This design was run with a modified .lib file in place of the original IHP SG13G2 PDK's. Gate delays, capacitances and power were changed (see the excerpt below), so these are not the results of the original IHP SG13G2. The PDK's .lef, .gds and wire RC files are unchanged.

## config.mk

```make
export PLATFORM = ihp-sg13g2
export DESIGN_NAME = fast_band_sched
export DESIGN_NICKNAME = d
export VERILOG_FILES = /design/src/rtl/fast_band_sched.sv
export SDC_FILE = /design/constraint.sdc
export NUM_CORES = 1
export LEC_CHECK = 0
export ABC_AREA = 0
export BUFFER_PORTS_ARGS = -buffer_cell sg13g2_buf_2
export CAP_MARGIN = 20
export CORE_ASPECT_RATIO = 1.2
export CORE_MARGIN = 24
export CORE_UTILIZATION = 25
export CTS_CLUSTER_SIZE = 8
export DETAILED_ROUTE_END_ITERATION = 8
export LIB_FILES = /design/modified/sg13g2_stdcell_typ_1p20V_25C.lib
export PLACE_DENSITY = 0.41
export SLEW_MARGIN = 20
export SYNTH_ARGS = -nofsm -noshare
export SYNTH_HDL_FRONTEND = slang
export SYNTH_SLANG_ARGS = --single-unit
```

## constraint.sdc

```tcl
create_clock -name clk -period 1.2 [get_ports clk]
set_clock_uncertainty 0.1 [all_clocks]
set_input_delay 0 -clock clk [delete_from_list [all_inputs] [get_ports clk]]
set_output_delay 0 -clock clk [all_outputs]
set_load 0.005 [all_outputs]
```

## src/rtl/fast_band_sched.sv

```systemverilog
// fast_band_sched: issues one MM2S command per 8-row band, limits outstanding bands, and watches stream framing.
// Optional macro FAST_SCHED_PERF_EN adds perf_cycles / perf_stall counters.
module fast_band_sched #(
  parameter int COL_NUM         = 640,
  parameter int ROW_NUM         = 480,
  parameter int ADDR_WIDTH      = 32,
  parameter int LEN_WIDTH       = 23,
  parameter int MAX_OUTSTANDING = 2
) (
  input  logic                  clk,
  input  logic                  rst_n,
  input  logic                  start,
  input  logic                  abort,
  input  logic [ADDR_WIDTH-1:0] frame_base,
  output logic                  cmd_valid,
  input  logic                  cmd_ready,
  output logic [ADDR_WIDTH-1:0] cmd_addr,
  output logic [LEN_WIDTH-1:0]  cmd_len,
  input  logic                  mon_tvalid,
  input  logic                  mon_tready,
  input  logic                  mon_tlast,
  input  logic                  band_done,
  output logic                  swpb_flush,
  output logic                  busy,
  output logic                  frame_done,
  output logic                  err_framing
`ifdef FAST_SCHED_PERF_EN
  ,
  output logic [31:0]           perf_cycles,
  output logic [31:0]           perf_stall
`endif
);

  localparam int NUM_BANDS  = (ROW_NUM - 8) / 2 + 1;
  localparam int BAND_WORDS = COL_NUM * 2;
  localparam int BAND_BYTES = COL_NUM * 8;
  localparam int BW = $clog2(NUM_BANDS + 1);
  localparam int WW = $clog2(BAND_WORDS);
  localparam int OW = 3;

  typedef enum logic [2:0] {S_IDLE, S_ISSUE, S_WAIT, S_DRAIN, S_DONE, S_ABORT} state_t;

  state_t          state_q, state_d;
  logic [ADDR_WIDTH-1:0] addr_q;
  logic [BW-1:0]   issue_q, done_q;
  logic [OW-1:0]   outst_q, outst_d;
  logic [WW-1:0]   beat_q;

  logic start_acc, abort_acc, hs, bd_ok, bd_bad, mon_ev, last_beat, beat_err;

  assign busy      = (state_q != S_IDLE) && (state_q != S_DONE);
  assign start_acc = start && (state_q == S_IDLE);
  assign abort_acc = abort && (state_q != S_IDLE);
  assign hs        = cmd_valid && cmd_ready && !abort_acc;
  assign bd_ok     = band_done && busy && !abort_acc && (outst_q != '0);
  assign bd_bad    = band_done && busy && !abort_acc && (outst_q == '0);
  assign mon_ev    = mon_tvalid && mon_tready && busy && !abort_acc;
  assign last_beat = (beat_q == WW'(BAND_WORDS - 1));
  assign beat_err  = mon_ev && (mon_tlast != last_beat);
  assign cmd_addr  = addr_q;
  assign cmd_len   = LEN_WIDTH'(BAND_BYTES);

  // A completion landing in the same cycle as a handshake cancels out.
  always_comb begin
    outst_d = outst_q;
    if (hs && !bd_ok)      outst_d = outst_q + OW'(1);
    else if (!hs && bd_ok) outst_d = outst_q - OW'(1);
  end

  always_comb begin
    state_d    = state_q;
    cmd_valid  = 1'b0;
    frame_done = 1'b0;
    swpb_flush = 1'b0;
    case (state_q)
      S_IDLE:  if (start) state_d = S_ISSUE;
      S_ISSUE: begin
        cmd_valid = 1'b1;
        if (hs) begin
          if (issue_q + BW'(1) == BW'(NUM_BANDS))    state_d = S_DRAIN;
          else if (outst_d == OW'(MAX_OUTSTANDING)) state_d = S_WAIT;
        end
      end
      S_WAIT:  if (outst_q < OW'(MAX_OUTSTANDING)) state_d = S_ISSUE;
      S_DRAIN: if (done_q == BW'(NUM_BANDS)) state_d = S_DONE;
      S_DONE:  begin
        frame_done = 1'b1;
        state_d    = S_IDLE;
      end
      S_ABORT: begin
        swpb_flush = 1'b1;
        state_d    = S_IDLE;
      end
      default: state_d = S_IDLE;
    endcase
    if (abort_acc) state_d = S_ABORT;
  end

  always_ff @(posedge clk or negedge rst_n) begin
    if (!rst_n) begin
      state_q     <= S_IDLE;
      addr_q      <= '0;
      issue_q     <= '0;
      done_q      <= '0;
      outst_q     <= '0;
      beat_q      <= '0;
      err_framing <= 1'b0;
    end else begin
      state_q <= state_d;
      if (start_acc) begin
        addr_q      <= frame_base;
        issue_q     <= '0;
        done_q      <= '0;
        outst_q     <= '0;
        beat_q      <= '0;
        err_framing <= 1'b0;
      end else begin
        outst_q <= outst_d;
        if (hs) begin
          addr_q  <= addr_q + ADDR_WIDTH'(BAND_BYTES);
          issue_q <= issue_q + BW'(1);
        end
        if (bd_ok)  done_q <= done_q + BW'(1);
        if (mon_ev) beat_q <= last_beat ? '0 : beat_q + WW'(1);
        if (bd_bad || beat_err) err_framing <= 1'b1;
      end
    end
  end

`ifdef FAST_SCHED_PERF_EN
  always_ff @(posedge clk or negedge rst_n) begin
    if (!rst_n) begin
      perf_cycles <= '0;
      perf_stall  <= '0;
    end else if (start_acc) begin
      perf_cycles <= '0;
      perf_stall  <= '0;
    end else begin
      if (busy && perf_cycles != '1) perf_cycles <= perf_cycles + 32'd1;
      if (state_q == S_WAIT && perf_stall != '1) perf_stall <= perf_stall + 32'd1;
    end
  end
`endif

endmodule

```

## ihp-sg13g2_excerpts/config.mk

```make
# From ihp-sg13g2/config.mk (excerpt)
# A value set with ?= is a default, which the design's own settings replace.
export DONT_USE_CELLS += \
sg13g2_lgcp_1 \
sg13g2_sighold \
sg13g2_slgcp_1 \
sg13g2_dfrbp_2
export IO_PLACER_V ?= Metal2
export IO_PLACER_H ?= Metal3
export CORE_MARGIN ?= 17.5
export PLACE_DENSITY ?= 0.65
export MIN_ROUTING_LAYER    ?= Metal2
export MAX_ROUTING_LAYER    ?= Metal5
```

## ihp-sg13g2_excerpts/tech.lef

```lef
# From ihp-sg13g2/lef/sg13g2_tech.lef (excerpt)
LAYER Metal1
  TYPE ROUTING ;
  DIRECTION HORIZONTAL ;
  PITCH 0.42 ;
  WIDTH 0.16 ;
END Metal1
LAYER Metal2
  TYPE ROUTING ;
  DIRECTION VERTICAL ;
  PITCH 0.48 ;
  WIDTH 0.20 ;
END Metal2
LAYER Metal3
  TYPE ROUTING ;
  DIRECTION HORIZONTAL ;
  PITCH 0.42 ;
  WIDTH 0.20 ;
END Metal3
LAYER Metal4
  TYPE ROUTING ;
  DIRECTION VERTICAL ;
  PITCH 0.48 ;
  WIDTH 0.20 ;
END Metal4
LAYER Metal5
  TYPE ROUTING ;
  DIRECTION HORIZONTAL ;
  PITCH 0.42 ;
  WIDTH 0.20 ;
END Metal5
# From ihp-sg13g2/lef/sg13g2_stdcell.lef (excerpt)
SITE CoreSite
  CLASS CORE ;
  SIZE 0.48 BY 3.78 ;
END CoreSite
```

## ihp-sg13g2_excerpts/setRC.tcl

```tcl
# From ihp-sg13g2/setRC.tcl (excerpt)
# Resistance in kohm and capacitance in pF, per um of wire. Final timing uses extracted values instead.
set_layer_rc -layer Metal2 -resistance 2.53519E-03 -capacitance 1.69121E-04
set_layer_rc -layer Metal3 -resistance 1.54329E-03 -capacitance 1.82832E-04
set_layer_rc -layer Metal4 -resistance 6.31424E-04 -capacitance 1.66454E-04
set_layer_rc -layer Metal5 -resistance 6.84051E-04 -capacitance 8.57431E-05
set_wire_rc -signal -resistance 2.07259E-03 -capacitance 1.73072E-04
set_wire_rc -clock -resistance 2.48603E-03 -capacitance 1.44812E-04
```

## ihp-sg13g2_excerpts/modified/cells.lib

```liberty
/* Modified .lib (not the original IHP SG13G2 values) */
/* Excerpt of the modified library that the flow read. It holds, for a selection of cell families,
   the type with the most instances after synthesis of run 1. It also covers part of the worst setup
   path after synthesis of run 1. Delay tables are given for some arcs of that path, cut to the rows
   and columns near its slews and loads. Of an arc's conditions, only those that set its delay on
   the path are kept. Further tables are examples, with their first few index points only. Other
   cells, attributes and tables are omitted. */
/* /design/modified/sg13g2_stdcell_typ_1p20V_25C.lib (modified) */
library (sg13g2_stdcell_typ_1p20V_25C) {
  delay_model : table_lookup;
  capacitive_load_unit (1,pf);
  leakage_power_unit : "1pW";
  time_unit : "1ns";
  voltage_unit : "1V";
  nom_voltage : 1.2;
  power_lut_template (POWER_7x7ds1) {
    variable_1 : input_transition_time;
    variable_2 : total_output_net_capacitance;
  }
  lu_table_template (TIMING_DELAY_7x7ds1) {
    variable_1 : input_net_transition;
    variable_2 : total_output_net_capacitance;
  }
  power_lut_template (passive_POWER_7x1ds1) {
    variable_1 : input_transition_time;
  }
  cell (sg13g2_a22oi_1) {
    area : 10.8486;
    cell_leakage_power : 136.088;
    pin (Y) {
      direction : "output";
      function : "!((A1*A2)+(B1*B2))";
      timing () {
        related_pin : "A1";
        timing_sense : negative_unate;
        timing_type : combinational;
        cell_rise (TIMING_DELAY_7x7ds1) {
          index_1 ("0.0186, 0.0966");
          index_2 ("0.001, 0.0234, 0.039");
          values ( \
            "0.0584013, 0.200394, 0.2978", \
            "0.0885902, 0.236364, 0.334174" \
          );
        }
      }
    }
    pin (A1) {
      direction : "input";
      capacitance : 0.00226564;
    }
    pin (A2) {
      direction : "input";
      capacitance : 0.00225985;
    }
    pin (B1) {
      direction : "input";
      capacitance : 0.00221765;
    }
    pin (B2) {
      direction : "input";
      capacitance : 0.00220123;
    }
  }
  cell (sg13g2_and2_1) {
    area : 9.072;
    cell_leakage_power : 99.0792;
    pin (X) {
      direction : "output";
      function : "(A*B)";
      timing () {
        related_pin : "A";
        timing_sense : positive_unate;
        timing_type : combinational;
        cell_rise (TIMING_DELAY_7x7ds1) {
          index_1 ("0.0186, 0.0966, 0.174");
          index_2 ("0.001, 0.0234, 0.039");
          values ( \
            "0.0689494, 0.140485, 0.185936", \
            "0.102427, 0.174975, 0.220347", \
            "0.124395, 0.197803, 0.24341" \
          );
        }
      }
    }
    pin (A) {
      direction : "input";
      capacitance : 0.00251713;
    }
    pin (B) {
      direction : "input";
      capacitance : 0.00251076;
    }
  }
  cell (sg13g2_buf_1) {
    area : 7.2576;
    cell_leakage_power : 129.071;
    pin (X) {
      direction : "output";
      function : "A";
      timing () {
        related_pin : "A";
        timing_sense : positive_unate;
        timing_type : combinational;
        cell_rise (TIMING_DELAY_7x7ds1) {
          index_1 ("0.0186, 0.0966");
          index_2 ("0.001, 0.0234");
          values ( \
            "0.0606351, 0.140684", \
            "0.101229, 0.182058" \
          );
        }
      }
    }
    pin (A) {
      direction : "input";
      capacitance : 0.00194652;
    }
  }
  cell (sg13g2_dfrbpq_1) {
    area : 48.9888;
    cell_leakage_power : 398.202;
    pin (Q) {
      direction : "output";
      function : "IQ";
      timing () {
        related_pin : "CLK";
        timing_sense : non_unate;
        timing_type : rising_edge;
        cell_rise (TIMING_DELAY_7x7ds1) {
          index_1 ("0.0186, 0.0966, 0.174");
          index_2 ("0.001, 0.0234, 0.039");
          values ( \
            "0.153186, 0.217125, 0.259575", \
            "0.190005, 0.254508, 0.297071", \
            "0.215161, 0.279545, 0.322098" \
          );
        }
      }
    }
    pin (CLK) {
      direction : "input";
      capacitance : 0.00202187;
      internal_power () {
        rise_power (passive_POWER_7x1ds1) {
          index_1 ("0.0186, 0.0966");
          values ( \
            "0.00784323, 0.00756895" \
          );
        }
      }
    }
    pin (D) {
      direction : "input";
      capacitance : 0.00103632;
    }
    pin (RESET_B) {
      direction : "input";
      capacitance : 0.00371326;
    }
    ff (IQ,IQN) {
      clear : "RESET_B'";
      clocked_on : "CLK";
      next_state : "D";
    }
  }
  cell (sg13g2_inv_1) {
    area : 5.4432;
    cell_leakage_power : 74.3438;
    pin (Y) {
      direction : "output";
      function : "!(A)";
      timing () {
        related_pin : "A";
        timing_sense : negative_unate;
        timing_type : combinational;
        cell_rise (TIMING_DELAY_7x7ds1) {
          index_1 ("0.0186, 0.0966");
          index_2 ("0.001, 0.0234, 0.039");
          values ( \
            "0.0203591, 0.0840479, 0.126856", \
            "0.0394351, 0.126105, 0.170619" \
          );
        }
      }
    }
    pin (A) {
      direction : "input";
      capacitance : 0.00200722;
    }
  }
  cell (sg13g2_mux2_1) {
    area : 18.144;
    cell_leakage_power : 140.413;
    pin (X) {
      direction : "output";
      function : "(!S*A0)+(S*A1)";
      timing () {
        related_pin : "A0";
        timing_sense : positive_unate;
        timing_type : combinational;
        cell_rise (TIMING_DELAY_7x7ds1) {
          index_1 ("0.0186, 0.0966");
          index_2 ("0.001, 0.0234");
          values ( \
            "0.113533, 0.215019", \
            "0.164568, 0.266532" \
          );
        }
      }
    }
    pin (A0) {
      direction : "input";
      capacitance : 0.00205761;
    }
    pin (A1) {
      direction : "input";
      capacitance : 0.00213461;
    }
    pin (S) {
      direction : "input";
      capacitance : 0.00373723;
    }
  }
  cell (sg13g2_nand2_1) {
    area : 7.2576;
    cell_leakage_power : 57.6844;
    pin (Y) {
      direction : "output";
      function : "!(A*B)";
    }
    pin (A) {
      direction : "input";
      capacitance : 0.00239532;
    }
    pin (B) {
      direction : "input";
      capacitance : 0.00247184;
    }
  }
  cell (sg13g2_nand4_1) {
    area : 10.8864;
    pin (Y) {
      direction : "output";
      function : "!(A*B*C*D)";
      timing () {
        related_pin : "C";
        timing_sense : negative_unate;
        timing_type : combinational;
        cell_fall (TIMING_DELAY_7x7ds1) {
          index_1 ("0.0966, 0.174, 0.3294");
          index_2 ("0.001, 0.0234");
          values ( \
            "0.0922592, 0.25265", \
            "0.108031, 0.27559", \
            "0.131329, 0.316792" \
          );
        }
      }
    }
    pin (A) {
      direction : "input";
      capacitance : 0.00238295;
    }
    pin (B) {
      direction : "input";
      capacitance : 0.00249858;
    }
    pin (C) {
      direction : "input";
      capacitance : 0.00251413;
    }
    pin (D) {
      direction : "input";
      capacitance : 0.00248945;
    }
  }
  cell (sg13g2_nor2_1) {
    area : 7.2576;
    cell_leakage_power : 51.4126;
    pin (Y) {
      direction : "output";
      function : "!(A+B)";
      internal_power () {
        related_pin : "B";
        rise_power (POWER_7x7ds1) {
          index_1 ("0.0186, 0.0966, 0.174");
          index_2 ("0.001, 0.0234, 0.039");
          values ( \
            "0.00176056, 0.00208986, 0.00209184", \
            "0.00169482, 0.00189022, 0.00191822", \
            "0.00181627, 0.00187279, 0.0018878" \
          );
        }
      }
    }
    pin (A) {
      direction : "input";
      capacitance : 0.00243254;
    }
    pin (B) {
      direction : "input";
      capacitance : 0.00233525;
    }
  }
  cell (sg13g2_nor2_2) {
    area : 10.8864;
    pin (Y) {
      direction : "output";
      function : "!(A+B)";
      timing () {
        related_pin : "B";
        timing_sense : negative_unate;
        timing_type : combinational;
        cell_rise (TIMING_DELAY_7x7ds1) {
          index_1 ("0.0186, 0.0966");
          index_2 ("0.001, 0.0234, 0.039");
          values ( \
            "0.0437959, 0.140037, 0.204415", \
            "0.0727347, 0.187871, 0.253694" \
          );
        }
        cell_fall (TIMING_DELAY_7x7ds1) {
          index_1 ("0.0966, 0.174");
          index_2 ("0.001, 0.0234, 0.039, 0.0648");
          values ( \
            "0.054473, 0.12274, 0.15431, 0.200141", \
            "0.0685003, 0.159138, 0.199521, 0.25431" \
          );
        }
      }
    }
    pin (A) {
      direction : "input";
      capacitance : 0.00464266;
    }
    pin (B) {
      direction : "input";
      capacitance : 0.00448346;
    }
  }
  cell (sg13g2_nor4_2) {
    area : 21.7728;
    pin (Y) {
      direction : "output";
      function : "!(A+B+C+D)";
      timing () {
        related_pin : "B";
        timing_sense : negative_unate;
        timing_type : combinational;
        cell_rise (TIMING_DELAY_7x7ds1) {
          index_1 ("0.0186, 0.0966");
          index_2 ("0.001, 0.0468, 0.078");
          values ( \
            "0.150027, 0.537505, 0.797669", \
            "0.185799, 0.57515, 0.835835" \
          );
        }
      }
    }
    pin (A) {
      direction : "input";
      capacitance : 0.0046071;
    }
    pin (B) {
      direction : "input";
      capacitance : 0.00457373;
    }
    pin (C) {
      direction : "input";
      capacitance : 0.00453765;
    }
    pin (D) {
      direction : "input";
      capacitance : 0.00442718;
    }
  }
  cell (sg13g2_o21ai_1) {
    area : 9.072;
    cell_leakage_power : 132.972;
    pin (Y) {
      direction : "output";
      function : "!((A1+A2)*B1)";
      timing () {
        related_pin : "A1";
        timing_sense : negative_unate;
        timing_type : combinational;
        cell_rise (TIMING_DELAY_7x7ds1) {
          index_1 ("0.0186, 0.0966, 0.174");
          index_2 ("0.001, 0.0234, 0.039");
          values ( \
            "0.0721888, 0.241517, 0.357463", \
            "0.102976, 0.276515, 0.392766", \
            "0.122995, 0.306466, 0.423143" \
          );
        }
      }
    }
    pin (A1) {
      direction : "input";
      capacitance : 0.00252866;
    }
    pin (A2) {
      direction : "input";
      capacitance : 0.00250545;
    }
    pin (B1) {
      direction : "input";
      capacitance : 0.00240722;
    }
  }
  cell (sg13g2_or3_1) {
    area : 12.7008;
    cell_leakage_power : 71.9346;
    pin (X) {
      direction : "output";
      function : "(A+B+C)";
      timing () {
        related_pin : "A";
        timing_sense : positive_unate;
        timing_type : combinational;
        cell_rise (TIMING_DELAY_7x7ds1) {
          index_1 ("0.0186, 0.0966, 0.174");
          index_2 ("0.001, 0.0234");
          values ( \
            "0.0639108, 0.130875", \
            "0.104388, 0.171742", \
            "0.131907, 0.200342" \
          );
        }
      }
    }
    pin (A) {
      direction : "input";
      capacitance : 0.00236075;
    }
    pin (B) {
      direction : "input";
      capacitance : 0.00230014;
    }
    pin (C) {
      direction : "input";
      capacitance : 0.0021868;
    }
  }
  cell (sg13g2_tiehi) {
    area : 7.2576;
    cell_leakage_power : 60.3887;
    pin (L_HI) {
      direction : "output";
      function : "1";
    }
  }
  cell (sg13g2_xor2_1) {
    area : 14.5152;
    cell_leakage_power : 144.157;
    pin (X) {
      direction : "output";
      function : "(A^B)";
      timing () {
        related_pin : "B";
        timing_sense : positive_unate;
        timing_type : combinational;
        when : "!A";
        cell_fall (TIMING_DELAY_7x7ds1) {
          index_1 ("0.0186, 0.0966");
          index_2 ("0.001, 0.0234");
          values ( \
            "0.129543, 0.227002", \
            "0.179485, 0.279254" \
          );
        }
      }
      internal_power () {
        related_pin : "B";
        rise_power (POWER_7x7ds1) {
          index_1 ("0.0186, 0.0966");
          index_2 ("0.001, 0.0234, 0.039");
          values ( \
            "0.00890586, 0.0083811, 0.0081098", \
            "0.00803248, 0.0079629, 0.00778762" \
          );
        }
      }
    }
    pin (A) {
      direction : "input";
      capacitance : 0.00430895;
    }
    pin (B) {
      direction : "input";
      capacitance : 0.00385171;
    }
  }
}
```

The following results are with the modified .lib, not the original.
**After elaboration in Yosys (flattened, before gate mapping)**

Cells that the tools add are included.

- Flip-flop bits (word level): 66
- Output and inout port bits: 60
- Logic and storage cells: 83

- Multiplexer cells: 25
- Reductions and logical operators: 28
- Add/sub/neg operators: 6
- Order comparisons: 1
- Equal/unequal tests: 16

Operator list:

| operator | count |
|---|---|
| 32-bit two-way mux | 2 |
| 11-bit two-way mux | 3 |
| 32-bit by 13-bit adder with 32-bit output (second input constant) | 1 |
| 8-bit two-way mux | 4 |
| 3-bit two-way mux | 10 |
| 8-bit by 1-bit adder with 8-bit output (second input constant) | 2 |
| 8-bit == test (second input constant) | 2 |
| 1-bit logical AND | 15 |
| 3-bit inequality test (second input constant) | 5 |
| 3-bit case mux with 4 select lines | 1 |
| 11-bit by 1-bit adder with 11-bit output (second input constant) | 1 |
| 11-bit == test (second input constant) | 1 |
| 3-bit by 2-bit == test with 1-bit output (second input constant) | 3 |
| 2-bit nonzero test | 4 |
| 3-bit == test (second input constant) | 2 |
| 3-bit zero test | 2 |
| 3-bit nonzero test | 2 |
| 1-bit two-way mux | 5 |
| 5-bit AND reduction | 1 |
| 4-bit inequality test (second input constant) | 1 |
| 3-bit by 1-bit adder with 3-bit output (second input constant) | 1 |
| 3-bit by 1-bit == test with 1-bit output (second input constant) | 1 |
| 1-bit zero test | 3 |
| 3-bit by 2-bit less-than comparator with 1-bit output (second input constant) | 1 |
| 3 further kinds | 3 |

**Logic depth before layout (Yosys ltp)**

Gate-level depths: netlist of run 1.

- Depth in word-level cells: 14
- Gate-level depth with buffers: 8
- Depth with buffers taken out: 6

**Worst setup path before layout of run 1**

OpenSTA, ideal clock, no wires.

- Path kind: register to register
- Start: register state_q[1]
- End: register done_q[6]
- Data arrival time: 1093 ps
- Stages on the path, launching flop included: 6
- Setup slack: -117 ps
- Library setup time: 124 ps
- Clock period less this slack: 1317 ps
- Path through: dfrbpq_1 > nor2_2 > nor4_2 > nand4_1 > xor2_1 > nor2_2

- Word-level cells in the longest chain between the ends: 6
- Elaborated cells on any way between the ends: 12
- Those cells by class: eq/ne (1); mux (1); reduce/logical (10)

RTL lines:

| element | RTL line | text |
|---|---|---|
| from (decl) | 43 | `state_t state_q, state_d;` |
| from (signal assigned) | 109 | `state_q <= state_d;` |
| 3-bit inequality test or 3-bit nonzero test (tied branches) | 51, 53 |  |
| 1-bit logical AND (on tied branches) | 51, 53 |  |
| 1-bit logical AND or 1-bit zero test (tied branches) | 55 | `assign bd_ok = band_done && busy && !abort_acc && (outst_q != '0);` |
| 1-bit logical AND (2 in series) | 55 |  |
| 2-bit nonzero test (no source line) | - |  |
| to (signal assigned) | 123 | `if (bd_ok) done_q <= done_q + BW'(1);` |
| to (decl) | 45 | `logic [BW-1:0] issue_q, done_q;` |

Parallel ways exist; a longest one is shown, timed or not.
A chain may end at the register's enable or synchronous reset.

**Worst setup path in the final report of run 1**

- Start: register state_q[1]
- End: register state_q[1]

- Word-level cells in the longest chain between the ends: 11
- Elaborated cells on any way between the ends: 30
- Those cells by class: eq/ne (10); mux (5); reduce/logical (15)

RTL lines:

| element | RTL line | text |
|---|---|---|
| 3-bit by 1-bit == test with 1-bit output, or another cell as far along | 75 | `case (state_q)` |
| 1-bit two-way mux, or another cell as far along | 75 |  |
| 1-bit logical AND, or another cell as far along | 54 | `assign hs = cmd_valid && cmd_ready && !abort_acc;` |
| 1-bit logical AND (on tied branches) | 54, 55 |  |
| 1-bit zero test or 1-bit logical AND (tied branches) | 67, 55 |  |
| 1-bit logical AND or 1-bit zero test (tied branches) | 67, 66 |  |
| 3-bit two-way mux or 1-bit logical AND (tied branches) | 67, 66 |  |
| 3-bit two-way mux | 66 | `if (hs && !bd_ok) outst_d = outst_q + OW'(1);` |
| 3-bit by 2-bit == test with 1-bit output | 81 | `else if (outst_d == OW'(MAX_OUTSTANDING)) state_d = S_WAIT;` |
| 4-bit inequality test (no source line) | - |  |
| 5-bit AND reduction (no source line) | - |  |

Parallel ways exist; a longest one is shown, timed or not.

**Cells and area after synthesis of run 1, for the excerpt's cell types**

Instances and area:

| cell | count | area (sq um) |
|---|---|---|
| dfrbpq_1 | 66 | 3233.3 |
| nor2_1 | 39 | 283.0 |
| nand2_1 | 32 | 232.2 |
| buf_1 | 31 | 225.0 |
| xor2_1 | 28 | 406.4 |
| o21ai_1 | 28 | 254.0 |
| nand4_1 | 26 | 283.0 |
| and2_1 | 14 | 127.0 |
| inv_1 | 14 | 76.2 |
| mux2_1 | 13 | 235.9 |
| a22oi_1 | 9 | 97.6 |
| nor2_2 | 4 | 43.5 |
| nor4_2 | 2 | 43.5 |
| or3_1 | 2 | 25.4 |
| tiehi | 1 | 7.3 |
| other types (21) | 102 | 1148.5 |
| total | 411 | 6722.0 |

**Cell delays on the worst setup path before layout of run 1**

OpenSTA, ideal clock, no wires.

- Path kind: register to register
- Clock arrival at the launching flip-flop: 0.0000 ns

Arcs:

| cell | pins | edge in and out | input slew (ns) | output load (pF) | arc delay (ns) | arrival at the output (ns) |
|---|---|---|---|---|---|---|
| dfrbpq_1 | CLK->Q | rise->rise | 0.0000 | 0.0235 | 0.2086 | 0.2086 |
| nor2_2 | B->Y | rise->fall | 0.1016 | 0.0254 | 0.1292 | 0.3378 |
| nor4_2 | B->Y | fall->rise | 0.0881 | 0.0193 | 0.3378 | 0.6756 |
| nand4_1 | C->Y | rise->fall | 0.3138 | 0.0038 | 0.1519 | 0.8274 |
| xor2_1 | B->X | fall->fall | 0.0944 | 0.0044 | 0.1930 | 1.0205 |
| nor2_2 | B->Y | fall->rise | 0.0945 | 0.0010 | 0.0721 | 1.0926 |

- Data arrival time: 1.0926 ns
- Data required time: 0.9759 ns
- Setup slack: -0.1167 ns

The following results are with the modified .lib, not the original.
==> results.json, run 1 <==
{
  "status": "finished with violations",
  "failed_checks": "hold timing, fanout limit, setup timing",
  "cp_max_fo": 7,
  "fp.dieArea_um2": 45000,
  "fp-row-count": 46,
  "antenna_found_initial": 0,
  "cts_tree": "done",
  "grt_pass1_wl_mm": 25.9,
  "holdCritPathClass": "in2reg",
  "max_cap_violations": 0,
  "cts_hold_buf": 38,
  "drv_fanout": 1,
  "numCtsBuffers": 17,
  "die_width_um": 198,
  "layout_min_cycle_time_ns": 1.38,
  "p_leak_nw": 1090,
  "num_antenna_cells": 0,
  "tns_ns": -5.05,
  "drt_iter0_drc": 135,
  "ctsRootBufferMaster": "buf_8",
  "max_slew_margin_pct": 88.1,
  "multi_input_area_um2": 3180,
  "taps": 0,
  "ys.flop_type": "dfrbpq_1",
  "syn-cell-area_um2": 6720,
  "wire_per_inst_um": 24.6,
  "synthCells": 411,
  "initial_core_util_pct": 25.9,
  "synth_cell_types": 36,
  "setup_ws_ns": -0.184,
  "final-setup-viol-count": 61,
  "vias_per_cell": 5.31,
  "powerDensity_nw_per_um2": 867,
  "clock_path_buffers": 2,
  "drc": 0,
  "ir_drop_v": 0.0255,
  "dp.cells": 591,
  "grt_max_degree": 17,
  "htree_levels": 4,
  "dp_hpwl_mm": 13.0,
  "vias": 3620,
  "seq_area_frac_synth_pct": 48.1,
  "dr.pass1.iters": 4,
  "ff_latch_area_um2": 3240,
  "clock_latency_ns": 0.35,
  "fmax_mhz": 723,
  "fillers": 1635,
  "area_delta_synth_final_pct": 55.0,
  "ant_nets": 0,
  "fin_cells": 682,
  "drive_above_1_share_pct": 28.4,
  "final_cell_mix": "107 x buf_2, 100 x buf_1, 63 x dfrbpq_1",
  "fin_area_um2": 10400,
  "critPathRequiredTime_ns": 1.31,
  "clock_sinks": 66,
  "place_congestion": 0.551,
  "avgSynthCellArea_um2": 16.4,
  "clk_pin_slew_ns": 0.03,
  "grt_use_total_pct": 5.13,
  "core_um2": 26000,
  "ys_ff_latch": 66,
  "placed_cell_area_um2": 8170,
  "hold_viol": 1,
  "path_class": "reg2reg",
  "slew_viol_final": 0,
  "final_common_cell": "buf_2",
  "hold_ws_ns": -0.0203,
  "port_buffers": 77,
  "yosys_warnings": 1,
  "first_global_vias": 3985,
  "routed_wl_mm": 16.8,
  "rsz0062_at_grt": "yes",
  "total_power_mw": 9.04,
  "grt.overflow.total": 0,
  "nNetsFinal": 711,
  "worstMarginPinSlew_ns": 0.298,
  "startpoint_type": "flip-flop",
  "num_io_pins": 101,
  "worstSetupEndpointType": "flip-flop",
  "die_h_um": 228,
  "timing.final.crit_share_pct": 115,
  "critPathArrivalTime_ns": 1.49
}
## per-layer routing
layer	wire [um]	vias up	GRT usage, %
Metal1	-	1975	-
Metal2	8660	1631	12.0
Metal3	8040	14	8.85
Metal4	57	0	0
Metal5	0	-	0
## cells in the mapped netlist, types with 5 or more instances
cell | count | share of area, %
and2_1 | 14 | 1.9
dfrbpq_1 | 66 | 48
nand2_1 | 32 | 3.5
nand4_1 | 26 | 4.2
nand3_1 | 29 | 3.9
nor2b_1 | 5 | 0.67
nor2_1 | 39 | 4.2
xor2_1 | 28 | 6.0
buf_2 | 6 | 0.81
xnor2_1 | 10 | 2.2
a21oi_1 | 8 | 1.1
nor4_1 | 8 | 1.3
and3_1 | 6 | 1.1
buf_1 | 31 | 3.3
mux2_1 | 13 | 3.5
inv_1 | 14 | 1.1
a22oi_1 | 9 | 1.5
o21ai_1 | 28 | 3.8
nand2b_1 | 5 | 0.67
## layout make-up
cell class | count | share of cell area (%)
inverter | 14 | 0.784
clock inverter | 2 | 0.105
sequential | 66 | 31.1
clock buffer | 29 | 8.24
tie | 23 | 1.60
timing repair buffer | 259 | 27.6
multi-input combinational | 289 | 30.6
## worst paths after layout
path                            start     endpoint  slack, ns  cells past startpoint
setup reg to reg           state_q[1]   state_q[1]      -0.18                      7
max in group asynchronous       rst_n  cmd_addr[3]       0.28                      4
setup / recovery           state_q[1]   state_q[1]      -0.18                      7
min in group asynchronous       rst_n   state_q[1]       0.26                      2
hold reg to reg            issue_q[7]   issue_q[7]       0.20                      2
hold / removal                  abort   state_q[1]      -0.02                      5
## critical path, stage by stage, from the launching register on
cell and delay [ns]:
dfrbpq_2 0.19, buf_1 0.09, nor2b_2 0.08, and3_2 0.24, buf_1 0.12, mux2_1 0.24
and4_1 0.10, a221oi_1 0.08
## kinds of logic after synthesis
kind of cell,count (synthesis),synth area share (%)
buf+inv,54,6.53
mux,13,3.51
xor+xnor,38,8.21
other cells,2,0.216
flops,66,48.1
compound gates,52,7.71
simple gates,186,25.7
## state kept, by name (all words and copies together), names as in the netlist
register     flops
state_q          3
cmd_addr        32
outst_q          3
beat_q          11
done_q           8
issue_q          8
err_framing      1
## per-stage QoR
| stage | setup WS, ns | hold slack, ns | util, % |
|---|---|---|---|
| after floorplan | -0.0578 | -0.0112 | - |
| after global placement | -0.186 | 0.0653 | 31.5 |
| after detailed placement | -0.189 | 0.0709 | 31.5 |
| after CTS | -0.157 | -0.0235 | 39.2 |
| after global routing | -0.286 | -0.00242 | 40.1 |
| final | -0.184 | -0.0203 | 40.1 |
## where the power goes
part	internal (mW)	switching, mW	total, mW
Clock	2.50	0.732	3.23
Sequential	2.80	0.271	3.07
Combinational	1.60	1.14	2.74
## timing repair
item                                    in CTS  in global routing
endpoints found under the hold margin       41                  1
resized for setup                           55                 33
setup buffers                               19                 11
pin swaps                                   33                 36
endpoints found under the setup margin      68                 70
No activity file was read; power rests on OpenSTA's default activity.
==> run 2, diff against run 1 <==
--- a/config.mk
+++ b/config.mk
@@ -14,7 +14,7 @@
 export CTS_CLUSTER_SIZE = 8
 export DETAILED_ROUTE_END_ITERATION = 8
 export LIB_FILES = /design/modified/sg13g2_stdcell_typ_1p20V_25C.lib
-export PLACE_DENSITY = 0.41
+export PLACE_DENSITY_LB_ADDON = 0.2
 export SLEW_MARGIN = 20
 export SYNTH_ARGS = -nofsm -noshare
 export SYNTH_HDL_FRONTEND = slang
The following results are with the modified .lib, not the original.
==> run 2 against run 1 <==
  * The flow still finishes with violations (hold timing, fanout limit, setup timing)
  * Final area down 1.5%
  * Routed wire length grew 0.92%
  * First-iteration DRC count is 6.7% higher
  * Total power is 1.7% lower
  * Setup slack gained 0.016 ns
  * Critical path type unchanged
  * Sequential share of layout area is 0.48 points higher
  * Critical endpoint is now done_q[5]
  * Largest power group unchanged
  * Utilization fell by 0.62 points
  * Combinational power decreased by 5%
  * Die area is the same
  * Fmax rose by 1.1%
  * Clock power is essentially flat
==> results.json, run 2 (synthesis gave the netlist of run 1 again) <==
{
  "hold_path_end": "state_q[1]",
  "worstSetupEndpointType": "flip-flop",
  "hold_viol": 1,
  "dp_hpwl_mm": 12.8,
  "fillers": 1626,
  "final_common_cell": "buf_2",
  "holdCritPathClass": "in2reg",
  "hold_ws_ns": -0.0325,
  "drive_above_1_share_pct": 27.8,
  "clock_sinks": 66,
  "cts_hold_buf": 39,
  "startpoint_type": "flip-flop",
  "final_cell_mix": "116 x buf_2, 103 x buf_1, 63 x dfrbpq_1",
  "area_delta_synth_final_pct": 52.6,
  "clock_latency_ns": 0.35,
  "nNetsFinal": 712,
  "cts_tree": "done",
  "status": "finished with violations",
  "core_um2": 26000,
  "cp_max_fo": 7,
  "reg2reg_depth": 7,
  "tns_ns": -4.91,
  "largest_reg_flops": 32,
  "hp-start": "abort",
  "final-setup-viol-count": 54,
  "post-route-util_pct": 39.5,
  "num_antenna_cells": 0,
  "max_slew_margin_pct": 90.1,
  "first_global_vias": 4032,
  "p_leak_nw": 1090,
  "critPathArrivalTime_ns": 1.50,
  "ff_latch_area_um2": 3240,
  "antenna_found_initial": 0,
  "multi_input_area_um2": 3180,
  "r2r-start": "state_q[0]",
  "vias": 3640,
  "drc": 0,
  "fmax_mhz": 731,
  "failed_checks": "hold timing, fanout limit, setup timing",
  "r2r_slack_ns": -0.17,
  "cp_cell_sequence": "nor2_2 -> nor4_2 -> buf_2 -> buf_1 -> nand3_1 -> xor2_1 -> nor2_1",
  "dr.pass1.iters": 4,
  "placed_cell_area_um2": 8160,
  "critPathTopFamily": "simple AND/OR/NAND/NOR gates",
  "crit_cells": 7,
  "vias_per_cell": 5.33,
  "ir_drop_v": 0.0144,
  "drv_fanout": 1,
  "worstMarginPinSlew_ns": 0.247,
  "fin_area_um2": 10300,
  "port_buffers": 77,
  "max_cap_violations": 0,
  "worst_path_largest_cell_delay_ns": 0.21,
  "fp.dieArea_um2": 45000,
  "initial_core_util_pct": 25.9,
  "clk_pin_slew_ns": 0.03,
  "num_io_pins": 101,
  "die_h_um": 228,
  "ctsRootBufferMaster": "buf_8",
  "grt_max_degree": 17,
  "crit_buf_inv": 2,
  "ant_nets": 0,
  "setup_ws_ns": -0.168,
  "timing.final.crit_share_pct": 114,
  "grt.overflow.total": 0,
  "rsz0062_at_grt": "yes",
  "critPathRequiredTime_ns": 1.33,
  "drt_iter0_drc": 144,
  "routed_wl_mm": 16.9,
  "clock_path_buffers": 2,
  "path_class": "reg2reg",
  "reg2reg_to": "done_q[5]",
  "layout_min_cycle_time_ns": 1.37,
  "grt_pass1_wl_mm": 26.1,
  "die_width_um": 198,
  "whs_path_depth": 5,
  "slowest_stage": "nor4_2",
  "total_power_mw": 8.88,
  "wire_per_inst_um": 24.8,
  "grt_use_total_pct": 5.14,
  "place_congestion": 0.542,
  "powerDensity_nw_per_um2": 866,
  "taps": 0,
  "fp-row-count": 46,
  "numCtsBuffers": 17,
  "htree_levels": 4,
  "slew_viol_final": 0
}
[run 2: layout make-up]
cell class	count	area share [%]
flip-flops and latches	66	31.6
multi-input cells	289	31.0
repair buffers	260	26.5
clock buffers	30	8.46
tie cells	23	1.63
inverters	14	0.761
clock inverters	1	0.0531
[run 2: report_power, final]
group	internal, mW	switching [mW]	total [mW]
registers	2.80	0.236	3.03
logic	1.43	1.17	2.60
clock network	2.51	0.728	3.24
total	6.74	2.14	8.88
[run 2: how the worst max path moves through the flow]
stage | from | end | slack (ns)
6_report | state_q[0] | done_q[5] | -0.17
5_1_grt | state_q[1] | cmd_addr[26] | -0.27
4_1_cts | state_q[1] | cmd_addr[20] | -0.18
3_5_place_dp | beat_q[3] | beat_q[4] | -0.19
3_3_place_gp | state_q[1] | cmd_addr[24] | -0.19
2_1_floorplan | state_q[1] | done_q[6] | -0.06
[run 2: per-layer routing]
| metal | up-vias | share of wire [%] | routed length, um | GRT usage, % |
|---|---|---|---|---|
| Metal3 | 9 | 48 | 8060 | 9.02 |
| Metal1 | 1970 | - | - | - |
| Metal5 | - | 0 | 0 | 0 |
| Metal2 | 1661 | 52 | 8810 | 11.8 |
| Metal4 | 0 | 0.22 | 37 | 0 |
[run 2: worst min-delay path: cells and delay by family]
kind	cells	cell delay [ns]
simple gates	2	0.11
buf+inv	2	0.19
compound gates	1	0.08
[run 2: repair_timing]
item / in CTS / in global routing
endpoints found under the hold margin: 38 / 1
gates resized for setup: 39 / 27
setup buffers: 18 / 14
pin swaps: 37 / 38
setup endpoints to repair: 68 / 70
[run 2: per-stage QoR]
stage / std cells / hold slack [ns] / setup WS, ns
after detailed placement: 590 / 0.0710 / -0.188
after CTS: 675 / -0.0667 / -0.175
after floorplan: 432 / -0.0112 / -0.0578
final: 683 / -0.0325 / -0.168
after global placement: 590 / 0.0684 / -0.187
after global routing: 683 / -0.0410 / -0.268
==> run 3, diff against run 2 <==
--- a/config.mk
+++ b/config.mk
@@ -6,13 +6,13 @@
 export NUM_CORES = 1
 export LEC_CHECK = 0
 export ABC_AREA = 0
-export BUFFER_PORTS_ARGS = -buffer_cell sg13g2_buf_2
 export CAP_MARGIN = 20
 export CORE_ASPECT_RATIO = 1.2
 export CORE_MARGIN = 24
 export CORE_UTILIZATION = 25
 export CTS_CLUSTER_SIZE = 8
 export DETAILED_ROUTE_END_ITERATION = 8
+export DONT_BUFFER_PORTS = 1
 export LIB_FILES = /design/modified/sg13g2_stdcell_typ_1p20V_25C.lib
 export PLACE_DENSITY_LB_ADDON = 0.2
 export SLEW_MARGIN = 20
The following results are with the modified .lib, not the original.
==> run 3 against run 2 <==
  * The flow still finishes with violations (hold timing, fanout limit, setup timing)
  * Sequential share of layout area grew 2.3 points
  * Utilization shrank 2.7 points
  * Fmax shrank 2.2%
  * Sequential power grew 2%
  * Via count shrank 9.3%
  * Worst hold slack lost 0.30 ns
  * Clock-buffer cell count is the same
  * Die area is the same
  * Critical path depth grew 1
  * Flip-flop and latch count is the same
  * Register-to-register slack lost 0.03 ns
  * Routed wire length shrank 7.7%
==> results.json, run 3 (synthesis gave the netlist of run 1 again) <==
{
  "nNetsFinal": 618,
  "cp_max_fo": 7,
  "layout_min_cycle_time_ns": 1.40,
  "drt_iter0_drc": 127,
  "cp_cell_sequence": "nor2b_2 -> and3_2 -> buf_2 -> buf_8 -> nor2_1 -> buf_2 -> a221oi_1 -> inv_1",
  "die_h_um": 228,
  "antenna_found_initial": 0,
  "seq_power_share_pct": 36.0,
  "final_cell_mix": "92 x buf_1, 63 x dfrbpq_1, 36 x dlygate4sd3_1",
  "worstSetupEndpointType": "flip-flop",
  "rsz0062_at_grt": "yes",
  "grt.overflow.total": 0,
  "pre_cts_ws_ns": -0.214,
  "grt_use_total_pct": 4.76,
  "die_width_um": 198,
  "fp-row-count": 46,
  "wire_per_inst_um": 26.5,
  "fillers": 1652,
  "clkPwrFrac_pct": 37.6,
  "vias_per_cell": 5.60,
  "core_um2": 26000,
  "hold_viol": 26,
  "combPwrFrac_pct": 26.5,
  "clk_pin_slew_ns": 0.03,
  "clock_latency_ns": 0.34,
  "drv_fanout": 2,
  "cts_tree": "done",
  "p_int_mw": 6.53,
  "hold_ws_ns": -0.335,
  "fmax_mhz": 715,
  "placed_cell_area_um2": 7310,
  "status": "finished with violations",
  "num_io_pins": 101,
  "powerDensity_nw_per_um2": 898,
  "dr.pass1.iters": 4,
  "ff_latch_area_um2": 3240,
  "port_buffers": 0,
  "ir_drop_v": 0.0104,
  "fp.dieArea_um2": 45000,
  "max_slew_margin_pct": 91.1,
  "path_class": "reg2reg",
  "place_congestion": 0.543,
  "holdCritPathClass": "in2reg",
  "slew_viol_final": 0,
  "taps": 0,
  "critPathRequiredTime_ns": 1.33,
  "slowest_stage": "and3_2",
  "p_switching_mw": 2.04,
  "total_power_mw": 8.57,
  "crit_buf_inv": 4,
  "critPathArrivalTime_ns": 1.53,
  "crit_top_cell": "buf_2",
  "clock_sinks": 66,
  "failed_checks": "hold timing, fanout limit, setup timing",
  "first_global_vias": 3504,
  "fin_area_um2": 9550,
  "initial_core_util_pct": 25.9,
  "grt_max_degree": 67,
  "drive_above_1_share_pct": 19.2,
  "multi_input_area_um2": 3190,
  "worst_path_largest_cell_delay_ns": 0.23,
  "p_leak_nw": 1130,
  "final-setup-viol-count": 62,
  "setup_ws_ns": -0.199,
  "htree_levels": 4,
  "critPathTopFamily": "simple AND/OR/NAND/NOR gates",
  "clock_path_buffers": 2,
  "vias": 3300,
  "p_sw_share_pct": 23.8,
  "ant_nets": 0,
  "grt_pass1_wl_mm": 23.9,
  "num_antenna_cells": 0,
  "routed_wl_mm": 15.6,
  "timing.final.crit_share_pct": 117,
  "dp_hpwl_mm": 11.7,
  "drc": 0,
  "startpoint_type": "flip-flop",
  "numCtsBuffers": 17,
  "final_common_cell": "buf_1",
  "worstMarginPinSlew_ns": 0.223,
  "area_delta_synth_final_pct": 42.0,
  "ctsRootBufferMaster": "buf_8",
  "largest_reg_flops": 32,
  "max_cap_violations": 0
}
-- run 3: path summary, 6_finish.rpt --
kind / startpoint / end / slack, ns / cells past startpoint
worst max-delay path: state_q[0] / cmd_addr[12] / -0.20 / 8
min in group asynchronous: rst_n / cmd_addr[21] / 0.37 / 2
worst max register to register: state_q[0] / cmd_addr[12] / -0.20 / 8
max in group asynchronous: rst_n / beat_q[5] / 0.59 / 2
worst min-delay path: abort / state_q[2] / -0.34 / 2
worst min register to register: beat_q[10] / beat_q[10] / 0.20 / 2
-- run 3: repair_timing --
action / 4_1_cts / 5_1_grt
endpoints found under the setup margin: 66 / 68
pin swaps: 29 / 34
hold buffers: 35 / 2
gates resized for setup: 40 / 43
hold endpoints to repair: 120 / 89
setup buffers: 20 / 18
-- run 3: power by group through the flow --
stage	sequential [mW]	combinational, mW	clock, mW
floorplan	3.13	0.882	0
global placement	3.11	1.68	0
detailed placement	3.11	1.69	0
CTS	3.10	2.02	3.29
global route	3.16	2.54	3.39
finish	3.08	2.27	3.22
-- run 3: through the flow --
stage | utilization (%) | TNS (ns) | instances
2_1_floorplan | - | -0.319 | 432
3_3_place_gp | 28.2 | -8.91 | 493
3_5_place_dp | 28.2 | -8.71 | 493
4_1_cts | 35.2 | -5.34 | 576
5_1_grt | 36.8 | -12.17 | 589
6_report | 36.8 | -6.47 | 589
-- run 3: worst register-to-register path: stages (launching register included) --
cell	delay (ns)
dfrbpq_2	0.19
nor2b_2	0.17
and3_2	0.23
buf_2	0.14
buf_8	0.09
nor2_1	0.06
buf_2	0.13
a221oi_1	0.13
inv_1	0.04
-- run 3: cell type report --
cell class	count	area share, %
Clock inverter	1	0.0570
Inverter	14	0.950
Clock buffer	30	9.08
Sequential cell	66	33.9
Timing Repair Buffer	166	20.8
Tie cell	23	1.75
Multi-Input combinational cell	289	33.4
-- run 3: layer usage --
layer	wire [um]	share of wire, %	track usage (%)
Metal2	8010	51	10.9
Metal3	7460	48	8.41
Metal4	145	0.93	0
Metal5	0	0	0
